$ cat config.mk
export PLATFORM = asap7
export DESIGN_NAME = cpu_exec_ctrl
export DESIGN_NICKNAME = d
export VERILOG_FILES = /design/src/rtl/cpu_ctrl_pkg.sv /design/src/rtl/run_tick_div.sv /design/src/rtl/cpu_exec_ctrl.sv
export SDC_FILE = /design/constraint.sdc
export NUM_CORES = 1
export LEC_CHECK = 0
export BUFFER_PORTS_ARGS = -buffer_cell BUFx4_ASAP7_75t_R
export CORE_MARGIN = 1.2
export CORE_UTILIZATION = 25
export CORNER = BC
export CTS_CLUSTER_SIZE = 40
export DETAILED_ROUTE_END_ITERATION = 8
export PLACE_DENSITY = 0.54
export SLEW_MARGIN = 20
export SYNTH_ARGS = -nofsm -noshare
export SYNTH_HDL_FRONTEND = slang
export SYNTH_SLANG_ARGS = --single-unit
$ cat constraint.sdc
# times in ps, capacitances in fF
create_clock -name clk -period 340 [get_ports clk]
set_input_delay 17 -clock clk [delete_from_list [all_inputs] [get_ports clk]]
set_output_delay 17 -clock clk [all_outputs]
set_load 1 [all_outputs]
$ cat src/rtl/cpu_ctrl_pkg.sv
// Shared definitions for the MIPS execution sequencer: FSM state encoding,
// the halt opcode and the stop-condition helper used on every RUN tick.
package cpu_ctrl_pkg;

    typedef enum logic [1:0] {
        ST_IDLE = 2'b00,
        ST_RUN  = 2'b01,
        ST_STEP = 2'b10,
        ST_HALT = 2'b11
    } exec_state_t;

    // syscall encoding; the core treats it as "stop here"
    localparam logic [31:0] HALT_INSN = 32'h0000_000C;

    // True when the instruction at pc must not be executed in RUN mode.
    function automatic logic stop_hit(
        input logic        bp_en,
        input logic [31:0] pc,
        input logic [31:0] bp_addr,
        input logic [31:0] insn
    );
        return (bp_en && (pc == bp_addr)) || (insn == HALT_INSN);
    endfunction

endpackage

$ cat src/rtl/run_tick_div.sv
// Free-running divider for RUN mode: counts 0..RUN_DIV-1 while enabled and
// flags the terminal count. clr returns the count to zero and masks the tick.
module run_tick_div #(
    parameter int RUN_DIV = 50_000_000,
    parameter int DIV_W   = 27
) (
    input  logic clk,
    input  logic reset,
    input  logic clr,
    input  logic en,
    output logic tick
);

    localparam logic [DIV_W-1:0] TERM_C = DIV_W'(RUN_DIV - 1);

    logic [DIV_W-1:0] div_r;
    logic             term_s;

    assign term_s = (div_r == TERM_C);
    assign tick   = en && !clr && term_s;

    // Divider register: wraps on the terminal count, held at zero while cleared
    always_ff @(posedge clk) begin
        if (!reset) begin
            div_r <= '0;
        end else if (clr) begin
            div_r <= '0;
        end else if (en) begin
            if (term_s) begin
                div_r <= '0;
            end else begin
                div_r <= div_r + DIV_W'(1);
            end
        end else begin
            div_r <= div_r;
        end
    end

endmodule

$ cat src/rtl/cpu_exec_ctrl.sv
// Execution sequencer for the single-cycle MIPS core. Produces the one-cycle
// commit enable from the run switch (divided rate) or a step key press, stops
// on a PC breakpoint or halt instruction, and counts committed instructions.
module cpu_exec_ctrl
    import cpu_ctrl_pkg::*;
#(
    parameter int RUN_DIV = 50_000_000,
    parameter int DIV_W   = 27,
    parameter int CNT_W   = 32
) (
    input  logic             clk,
    input  logic             reset,
    input  logic             run,
    input  logic             step,
    input  logic             bp_en,
    input  logic [31:0]      bp_addr,
    input  logic [31:0]      pc,
    input  logic [31:0]      instruction,
    output logic             cpu_ce,
    output logic [1:0]       state,
    output logic             halted,
    output logic [CNT_W-1:0] cycle_cnt
);

    exec_state_t      state_r;
    exec_state_t      state_s;
    logic             step_q_r;
    logic             step_rise_s;
    logic             run_active_s;
    logic             tick_s;
    logic             stop_s;
    logic             cpu_ce_r;
    logic             cpu_ce_s;
    logic             halted_r;
    logic [CNT_W-1:0] cnt_r;
    logic [CNT_W-1:0] cnt_s;

    assign step_rise_s  = step && !step_q_r;
    assign run_active_s = (state_r == ST_RUN) && run;
    assign stop_s       = stop_hit(bp_en, pc, bp_addr, instruction);

    assign state     = state_r;
    assign cpu_ce    = cpu_ce_r;
    assign halted    = halted_r;
    assign cycle_cnt = cnt_r;

    // Divider only runs while RUN is being held; any other cycle restarts it
    run_tick_div #(
        .RUN_DIV (RUN_DIV),
        .DIV_W   (DIV_W)
    ) u_div (
        .clk   (clk),
        .reset (reset),
        .clr   (!run_active_s),
        .en    (run_active_s),
        .tick  (tick_s)
    );

    // Next-state and commit decision; the pulse is registered with the state
    always_comb begin
        state_s  = state_r;
        cpu_ce_s = 1'b0;
        case (state_r)
            ST_IDLE: begin
                if (run) begin
                    state_s = ST_RUN;
                end else if (step_rise_s) begin
                    state_s  = ST_STEP;
                    cpu_ce_s = 1'b1;
                end else begin
                    state_s = ST_IDLE;
                end
            end
            ST_STEP: begin
                state_s = ST_IDLE;
            end
            ST_RUN: begin
                if (!run) begin
                    state_s = ST_IDLE;
                end else if (tick_s) begin
                    if (stop_s) begin
                        state_s = ST_HALT;
                    end else begin
                        state_s  = ST_RUN;
                        cpu_ce_s = 1'b1;
                    end
                end else begin
                    state_s = ST_RUN;
                end
            end
            ST_HALT: begin
                if (step_rise_s) begin
                    state_s  = ST_STEP;
                    cpu_ce_s = 1'b1;
                end else if (!run) begin
                    state_s = ST_IDLE;
                end else begin
                    state_s = ST_HALT;
                end
            end
            default: begin
                state_s = ST_IDLE;
            end
        endcase
    end

    // Saturating increment of the instruction count on each commit
    always_comb begin
        cnt_s = cnt_r;
        if (cpu_ce_s && (cnt_r != {CNT_W{1'b1}})) begin
            cnt_s = cnt_r + CNT_W'(1);
        end else begin
            cnt_s = cnt_r;
        end
    end

    // FSM state, commit pulse, halt flag and key history
    always_ff @(posedge clk) begin
        if (!reset) begin
            state_r  <= ST_IDLE;
            cpu_ce_r <= 1'b0;
            halted_r <= 1'b0;
            step_q_r <= 1'b0;
        end else begin
            state_r  <= state_s;
            cpu_ce_r <= cpu_ce_s;
            halted_r <= (state_s == ST_HALT);
            step_q_r <= step;
        end
    end

    // Instruction counter
    always_ff @(posedge clk) begin
        if (!reset) begin
            cnt_r <= '0;
        end else begin
            cnt_r <= cnt_s;
        end
    end

endmodule

==> results of run 1 <==
flip-flops by register name (all words and copies together), names as in the netlist:
register / cells
cycle_cnt: 32
u_div.div_r: 27
state: 2
cpu_ce: 1
halted: 1
step_q_r: 1
critical path, cell delays in order (launching register included):
cell and delay [ps]:
DFFHQNx1_ASAP7_75t_R 50, OR5x1_ASAP7_75t_R 43, OR3x1_ASAP7_75t_R 36, INVx1_ASAP7_75t_R 20, AND3x1_ASAP7_75t_R 26, AO31x2_ASAP7_75t_R 39, BUFx6f_ASAP7_75t_R 27, AND2x2_ASAP7_75t_R 18
AO32x1_ASAP7_75t_R 18
per-layer routing:
layer  vias to the layer above  wire, um  GRT usage [%]
M7                           -         0              0
M6                           0         0              0
M5                           0        61           2.18
M4                          53       166           3.75
M3                         249       593           10.1
M2                        2283       515           11.3
M1                        1819         -              -
metrics by stage:
| stage | utilization, % | total power (uW) | instance area [um^2] | hold WS, ps | worst slack, ps |
|---|---|---|---|---|---|
| 2_1_floorplan | - | 345 | 55.3 | 20.0 | 47.3 |
| 3_3_place_gp | 33.1 | 394 | 71.5 | 38.3 | 49.9 |
| 3_5_place_dp | 33.1 | 395 | 71.5 | 38.3 | 47.0 |
| 4_1_cts | 34.4 | 688 | 74.2 | 4.05 | 48.0 |
| 5_1_grt | 34.4 | 701 | 74.2 | 5.59 | 35.9 |
| 6_report | 34.4 | 684 | 74.2 | 6.63 | 47.8 |
where the power goes:
| group | switching (uW) | internal (uW) |
|---|---|---|
| Clock | 128 | 171 |
| Sequential | 1.19 | 284 |
| Combinational | 32.9 | 66.3 |
cells by family after synthesis:
kind of cell              Yosys count  synth area share, %
AOI/OAI and AO/OA                  62                 13.2
xor gates and xnor gates           34                 9.86
buffers and inverters              70                 6.51
DFF                                64                 33.7
and+or+nand+nor                   213                 36.7
worst max path at each step:
stage                     slack (ps)         endpoint  cells past startpoint
after global routing              36    cycle_cnt[21]                      8
after floorplan                   47  u_div.div_r[26]                      8
final                             48    cycle_cnt[31]                      8
after global placement            50    cycle_cnt[24]                      7
after detailed placement          47    cycle_cnt[24]                      7
after CTS                         48    cycle_cnt[31]                      8
cells in the final DEF (no fill, tap or decap), types with 6 or more instances in the layout:
master                instances
BUFx4_ASAP7_75t_R           145
DFFHQNx1_ASAP7_75t_R         64
INVx1_ASAP7_75t_R            53
AND3x1_ASAP7_75t_R           44
NAND2x1_ASAP7_75t_R          32
XOR2x2_ASAP7_75t_R           26
OR4x1_ASAP7_75t_R            21
AO21x1_ASAP7_75t_R           21
AND2x2_ASAP7_75t_R           20
OR3x1_ASAP7_75t_R            20
OR2x2_ASAP7_75t_R            20
NOR2x1_ASAP7_75t_R           16
OR5x1_ASAP7_75t_R            13
AND4x1_ASAP7_75t_R           12
XNOR2x2_ASAP7_75t_R           8
NOR3x1_ASAP7_75t_R            8
OA21x2_ASAP7_75t_R            8
AOI21x1_ASAP7_75t_R           6
AND5x1_ASAP7_75t_R            6
OAI21x1_ASAP7_75t_R           6
OA211x2_ASAP7_75t_R           6
final cells by class:
type | instances | area, um^2
Fill cell | 1014 | 142
Multi-Input combinational cell | 309 | 33.1
Sequential cell | 64 | 18.7
Timing Repair Buffer | 143 | 14.5
Tap cell | 108 | 3.15
Inverter | 53 | 2.32
Clock buffer | 12 | 2.03
Clock inverter | 4 | 0.452
what timing repair did:
action                    4_1_cts  5_1_grt
hold buffers                    3        0
setup buffers                   0        0
hold endpoints to repair        2        0
==> results.yml, run 1 <==
run_status:
  run_status: "completed"
global_routing:
  grt_start_max_net_pins: 36
  global_route.overflow_total: 0
  grt_pass1_wl_um: 2150
  first_global_vias: 4462
  grtUsageTotal_pct: 5.53
setup_path:
  setup.worst_path.end_class: "register"
  critical_path_class: "reg2reg"
  ff2ff_setup_slack_ps: 48
  worstPathRequired_ps: 379
  beginning_of_the_critical_path: "u_div.div_r[0]"
  timing.rr.end: "cycle_cnt[31]"
  cp-start-kind: "register"
  critPathArrivalTime_ps: 331
  crit-reg2reg-launch: "u_div.div_r[0]"
  timing.critical_path.fanout_max: 19
  reg2reg_depth: 8
route:
  detail-route-antenna-nets: 0
  drt_first_iter_violations: 61
  first_pass_iters: 3
  totalWireLength_um: 1340
  wl_per_cell_um: 1.93
  drc: 0
  routed_via_density: 6.35
  vias: 4404
layout:
  num_antenna_cells: 0
  drive_above_1_share_pct: 42.9
  syn_to_final_growth_pct: 34.1
  num-nets-final: 681
  instances_no_fill: 693
synth:
  synth_top_area_share_pct: 33.7
  yosysSeqAreaShare_pct: 33.7
  synthArstFlopShare_pct: 0
  synth.ff_latch_count: 64
  yosys.area.top_type: "DFFHQNx1_ASAP7_75t_R"
  post_synth_inst_count: 443
  synth.cells.most_frequent: "DFFHQNx1_ASAP7_75t_R, INVx1_ASAP7_75t_R, AND3x1_ASAP7_75t_R, NAND2x1_ASAP7_75t_R, XOR2x2_ASAP7_75t_R"
  synth.distinct_cells: 31
  synth_area_leaders: "DFFHQNx1_ASAP7_75t_R, XOR2x2_ASAP7_75t_R, AND3x1_ASAP7_75t_R"
  dominant_cell_by_count_in_the_synthesized_netlist: "DFFHQNx1_ASAP7_75t_R"
  dominantRegCellSynth: "DFFHQNx1_ASAP7_75t_R"
  ys_warn_count: 1
  synth_nets: 544
  synth_area_per_inst_um2: 0.125
  syn-cell-area_um2: 55.3
power:
  cell_pwr_density_nw_per_um2: 9220
  peakVddDrop_mv: 3.16
  static-leakage-power_uw: 0.0484
clocking:
  tritoncts_num_sinks: 64
  cts.clk_slew.worst_paths_ps: 19
  clk_latency_ps: 48
  htree_levels: 3
  post_cts_resize_count: 0
  ctsLongestPathBuffers: 2
  number_of_buffers_inserted_during_clock_tree_synthesis: 9
  clockRootBuffer: "BUFx4_ASAP7_75t_R"
  clock_tree_from_tritoncts: "built"
floorplan:
  count_of_pins_on_the_block_boundary: 137
  fp.coreArea_um2: 216
  initial_core_utilization_pct: 25.6
  fp.dieH_um: 17.3
  design.die.area_um2: 298
  die-width_um: 17.3
  fp-row-count: 54
hold_path:
  holdPathStages: 2
  hold_start: "reset"
  min_to: "step_q_r"
  hold_path.class: "in2reg"
timing:
  min_period_over_period_pct: 85.9
  fin_crit_ps: 292
  final-max-slew-violation-count: 0
  tns_ps: 0
  final.setup_skew_ps: 3.29
  max_slew_margin_pct: 71.3
  max_slew.worst_pin.slew_ps: 91.9
  final-hold-violation-count: 0
  timing.final.setup_violations: 0
  maxClockFrequency_mhz: 3420
  rsz0062_at_grt: "no"
place:
  hpwlAfterDp_um: 1100
  port_buffers: 136
  gp_routability_congestion: 0.556
  place.detailed.instances: 674
job:
  maxCapViolations: 0
Note: power is estimated with default switching activity, not from simulation.
==> run 2, diff against run 1 <==
--- a/config.mk
+++ b/config.mk
@@ -6,6 +6,7 @@
 export NUM_CORES = 1
 export LEC_CHECK = 0
 export BUFFER_PORTS_ARGS = -buffer_cell BUFx4_ASAP7_75t_R
+export CAP_MARGIN = 20
 export CORE_MARGIN = 1.2
 export CORE_UTILIZATION = 25
 export CORNER = BC
==> constraint.sdc (replaced) <==
# times in ps, capacitances in fF
create_clock -name clk -period 360 [get_ports clk]
set_input_delay 18 -clock clk [delete_from_list [all_inputs] [get_ports clk]]
set_output_delay 18 -clock clk [all_outputs]
set_load 1 [all_outputs]
==> run 2 against run 1 <==
Against the previous run:
- clock power fell by 41%
- clock-buffer cell count is the same
- fmax is 5.0% lower
- die area unchanged
- non-clock buffer count down 3
- global-route usage shrank 0.098 points
- critical endpoint is now u_div.div_r[26]
- largest cell class unchanged
==> results.yml, run 2 (synthesized netlist as in run 1, its figures left out) <==
clocking:
  cts_setup_buffers: 0
  htree_levels: 3
  clockRootBuffer: "BUFx4_ASAP7_75t_R"
  ctsLongestPathBuffers: 2
  post_cts_resize_count: 0
  cts.clk_slew.worst_paths_ps: 16
  clk_latency_ps: 47
  tritoncts_num_sinks: 64
  clock_tree_from_tritoncts: "built"
  number_of_buffers_inserted_during_clock_tree_synthesis: 9
  cts_hold_buf: 2
power:
  cellInternalPower_uw: 408
  clockPowerShare_pct: 32.8
  power.switching_fraction_pct: 24.3
  peakVddDrop_mv: 2.19
  power_frac_seq_pct: 50.0
  comb_power_share_pct: 17.2
  cell_pwr_density_nw_per_um2: 7410
  reported_net_switching_power_uw: 131
  static-leakage-power_uw: 0.0469
floorplan:
  fp.coreArea_um2: 216
  count_of_pins_on_the_block_boundary: 137
  die-width_um: 17.3
  fp-row-count: 54
  design.die.area_um2: 298
  initial_core_utilization_pct: 25.6
  fp.dieH_um: 17.3
timing:
  final-max-slew-violation-count: 0
  rsz0062_at_grt: "no"
  maxClockFrequency_mhz: 3250
  timing.final.setup_violations: 0
  max_slew_margin_pct: 69.7
  final-hold-violation-count: 0
  fin_crit_ps: 308
  tns_ps: 0
  final.setup_skew_ps: 2.94
  min_period_over_period_pct: 85.5
  max_slew.worst_pin.slew_ps: 97.0
  post-route-worst-setup-slack_ps: 52.2
hold_path:
  hold_path.class: "in2reg"
  hold_start: "run"
  min_to: "state[0]"
  holdPathStages: 2
layout:
  final_area_um2: 72.9
  syn_to_final_growth_pct: 31.7
  num-nets-final: 678
  largest_register_ffs: 32
  drive_above_1_share_pct: 42.5
  mostFrequentLayoutCell: "BUFx4_ASAP7_75t_R"
  layout.cells.most_common_list: "BUFx4_ASAP7_75t_R, DFFHQNx1_ASAP7_75t_R, INVx1_ASAP7_75t_R"
  num_antenna_cells: 0
global_routing:
  grt_pass1_wl_um: 2110
  global_route.overflow_total: 0
  first_global_vias: 4367
  grt_start_max_net_pins: 41
  grtUsageTotal_pct: 5.44
setup_path:
  timing.rr.end: "u_div.div_r[26]"
  reg2reg_depth: 7
  critPathArrivalTime_ps: 347
  ff2ff_setup_slack_ps: 52
  cp-start-kind: "register"
  worstPathRequired_ps: 399
  critical_path_class: "reg2reg"
  crit-reg2reg-launch: "u_div.div_r[0]"
  setup.worst_path.end_class: "register"
  timing.critical_path.fanout_max: 9
place:
  post_dp_cell_area_um2: 71.3
  pre_cts_setup_slack_ps: 51.7
  gp_routability_congestion: 0.551
  hpwlAfterDp_um: 1080
  port_buffers: 136
route:
  first_pass_iters: 3
  vias: 4366
  wl_per_cell_um: 1.92
  drt-m2-wl_um: 521
  m4WireLength_um: 158
  detail-route-antenna-nets: 0
  routed_via_density: 6.34
  totalWireLength_um: 1320
  drt_first_iter_violations: 86
  drc: 0
  total_m3_wirelength_after_detailed_routing_um: 594
job:
  maxCapViolations: 0
run_status:
  run_status: "completed"
==> run 2: cell count changes in the layout (fill, tap and decap cells not counted), sizes merged <==
cell  delta
BUF      -3
INV      -1
==> run 2: stage by stage <==
step / instances / power [uW] / util [%] / hold WS (ps)
after floorplan: 443 / 326 / - / 21.0
after detailed placement: 672 / 373 / 33.1 / 39.0
after CTS: 689 / 544 / 33.8 / 0.984
after global routing: 689 / 555 / 33.8 / 0.246
after global placement: 672 / 372 / 33.1 / 38.5
final: 689 / 540 / 33.8 / 3.35
==> run 2: power by group through the flow <==
stage	clock network, uW	logic, uW	registers (uW)
final	177	93.0	270
after global placement	0	92.0	280
after CTS	181	93.7	270
after detailed placement	0	93.1	280
after global routing	189	96.8	270
after floorplan	0	46.3	279
==> run 2: final cells by class <==
cell class,count,area [um^2]
Clock inverter,3,0.219
Sequential cell,64,18.7
Fill cell,995,143
Multi-Input combinational cell,309,33.1
Inverter,53,2.32
Tap cell,108,3.15
Clock buffer,12,1.18
Timing Repair Buffer,140,14.3
==> run 2: worst max-delay path by stage <==
stage	endpoint	startpoint	slack, ps
floorplan	u_div.div_r[26]	u_div.div_r[0]	67
global placement	u_div.div_r[26]	u_div.div_r[0]	54
detailed placement	u_div.div_r[26]	u_div.div_r[0]	52
CTS	u_div.div_r[26]	u_div.div_r[0]	53
global route	u_div.div_r[26]	u_div.div_r[0]	44
finish	u_div.div_r[26]	u_div.div_r[0]	52
==> run 2: critical path: stages (launching register included) <==
cell and delay, ps:
DFFHQNx1_ASAP7_75t_R 49, OR5x1_ASAP7_75t_R 43, OR5x1_ASAP7_75t_R 48, OR3x1_ASAP7_75t_R 33, OR4x1_ASAP7_75t_R 48, OR4x1_ASAP7_75t_R 35, XOR2x2_ASAP7_75t_R 26, AND2x2_ASAP7_75t_R 14
==> run 2: layer usage <==
layer / GRT usage [%] / vias up / share of wire [%]
M2: 10.9 / 2276 / 39
M3: 10.2 / 219 / 45
M5: 1.80 / 0 / 3.8
M1: - / 1812 / -
M6: 0 / 0 / 0
M7: 0 / - / 0
M4: 3.83 / 59 / 12
==> run 3, diff against run 2 <==
--- a/config.mk
+++ b/config.mk
@@ -5,14 +5,14 @@
 export SDC_FILE = /design/constraint.sdc
 export NUM_CORES = 1
 export LEC_CHECK = 0
-export BUFFER_PORTS_ARGS = -buffer_cell BUFx4_ASAP7_75t_R
 export CAP_MARGIN = 20
 export CORE_MARGIN = 1.2
 export CORE_UTILIZATION = 25
 export CORNER = BC
 export CTS_CLUSTER_SIZE = 40
 export DETAILED_ROUTE_END_ITERATION = 8
-export PLACE_DENSITY = 0.54
+export DONT_BUFFER_PORTS = 1
+export PLACE_DENSITY = 0.49
 export SLEW_MARGIN = 20
 export SYNTH_ARGS = -nofsm -noshare
 export SYNTH_HDL_FRONTEND = slang
==> run 3 against run 2 <==
Against the previous run:
- register-to-register slack better by 3 ps
- largest cell class unchanged
- hold slack got worse by 0.14 ps
- fmax up 0.86%
- largest power group is now clock
- global-route usage fell by 0.35 points
- setup slack improved by 2.6 ps
- sequential share of layout area up 5.2 points
- sequential cell count unchanged
- clock power rose by 65%
==> results.yml, run 3 (synthesized netlist as in run 1, its figures left out) <==
route:
  detail-route-antenna-nets: 0
  drt_first_iter_violations: 95
  m4WireLength_um: 157
  vias: 3904
  first_pass_iters: 4
  total_m3_wirelength_after_detailed_routing_um: 548
  drt-m2-wl_um: 485
  routed_via_density: 6.98
  totalWireLength_um: 1250
  wl_per_cell_um: 2.24
  drc: 0
timing:
  tns_ps: 0
  rsz0062_at_grt: "no"
  min_period_over_period_pct: 84.8
  final-hold-violation-count: 0
  maxClockFrequency_mhz: 3280
  max_slew.worst_pin.slew_ps: 98.8
  max_slew_margin_pct: 69.1
  timing.final.setup_violations: 0
  final-max-slew-violation-count: 0
  fin_crit_ps: 305
  final.setup_skew_ps: 3.68
setup_path:
  crit-reg2reg-launch: "u_div.div_r[0]"
  beginning_of_the_critical_path: "u_div.div_r[0]"
  critical_path_class: "reg2reg"
  setup.worst_path.end_class: "register"
  critPathArrivalTime_ps: 345
  cp-start-kind: "register"
  timing.critical_path.fanout_max: 9
  worstPathRequired_ps: 400
global_routing:
  grtUsageTotal_pct: 5.09
  grt_start_max_net_pins: 41
  first_global_vias: 3805
  grt_pass1_wl_um: 1950
  global_route.overflow_total: 0
floorplan:
  fp.dieH_um: 17.3
  fp.coreArea_um2: 216
  count_of_pins_on_the_block_boundary: 137
  design.die.area_um2: 298
  fp-row-count: 54
  die-width_um: 17.3
  initial_core_utilization_pct: 25.6
job:
  maxCapViolations: 0
power:
  peakVddDrop_mv: 2.39
  cell_pwr_density_nw_per_um2: 10100
  static-leakage-power_uw: 0.0370
layout:
  syn_to_final_growth_pct: 9.35
  fillers: 968
  num_antenna_cells: 0
  fin_util_pct: 28.0
  num-nets-final: 547
  drive_above_1_share_pct: 25.9
  layout.cells.most_common_list: "DFFHQNx1_ASAP7_75t_R, INVx1_ASAP7_75t_R, AND3x1_ASAP7_75t_R"
  largest_register_ffs: 32
  mostFrequentLayoutCell: "DFFHQNx1_ASAP7_75t_R"
clocking:
  cts_setup_buffers: 0
  post_cts_resize_count: 0
  tritoncts_num_sinks: 64
  clock_tree_from_tritoncts: "built"
  clockRootBuffer: "BUFx4_ASAP7_75t_R"
  clk_latency_ps: 48
  ctsLongestPathBuffers: 2
  number_of_buffers_inserted_during_clock_tree_synthesis: 9
  htree_levels: 3
  cts.clk_slew.worst_paths_ps: 16
run_status:
  run_status: "completed"
place:
  gp_routability_congestion: 0.578
  port_buffers: 0
  hpwlAfterDp_um: 977
hold_path:
  hold_start: "run"
  hold_path.class: "in2reg"
run 3: changes by cell type in the layout (fill, tap and decap cells not counted), sizes merged:
cell  previous run  this run
BUF            152        24
INV             56        54
run 3: worst paths after layout:
path                      to  slack, ps  cells past startpoint
max reg2reg  u_div.div_r[26]         55                      7
max          u_div.div_r[26]         55                      7
min reg2reg     cycle_cnt[6]         40                      1
min                 state[1]          3                      3
run 3: power by group:
group | internal, uW | switching, uW | leakage, uW | total, uW
combinational | 28.8 | 21.2 | 0.0242 | 50.0
sequential | 268 | 1.12 | 0.0105 | 270
clock | 185 | 107 | 0.00228 | 292
run 3: critical path: stages (launching register included):
cell                  delay (ps)
DFFHQNx1_ASAP7_75t_R          49
OR5x1_ASAP7_75t_R             43
OR5x1_ASAP7_75t_R             49
OR3x1_ASAP7_75t_R             33
OR4x1_ASAP7_75t_R             48
OR4x1_ASAP7_75t_R             35
XOR2x2_ASAP7_75t_R            26
AND2x2_ASAP7_75t_R            14
run 3: through the flow:
stage	hold slack [ps]	worst slack, ps	instances	instance area, um^2	total power (uW)
finish	3.21	54.9	559	60.5	612
global route	0.947	44.3	559	60.5	627
CTS	1.24	54.2	559	60.5	616
detailed placement	21.3	50.7	536	57.4	326
global placement	21.3	53.8	536	57.4	325
floorplan	21.0	67.3	443	55.3	326
run 3: final cells by class:
cell class / instances / area [um^2] / area share (%)
clock buffer: 15 / 2.49 / 4.12
clock inverter: 1 / 0.0729 / 0.120
inverter: 53 / 2.32 / 3.83
multi-input combinational: 309 / 33.1 / 54.7
sequential: 64 / 18.7 / 30.8
tap: 108 / 3.15 / 5.20
timing repair buffer: 9 / 0.744 / 1.23
run 3: routing by layer:
| metal | up-vias | global-route usage (%) | share of wire (%) |
|---|---|---|---|
| M4 | 55 | 3.44 | 13 |
| M5 | 0 | 1.96 | 4.8 |
| M7 | - | 0 | 0 |
| M1 | 1551 | - | - |
| M3 | 258 | 9.10 | 44 |
| M6 | 0 | 0 | 0 |
| M2 | 2040 | 10.7 | 39 |
run 3: timing repair:
action                                 CTS  global route
setup endpoints to repair                0             0
hold buffers                             7             0
endpoints found under the hold margin   33             0
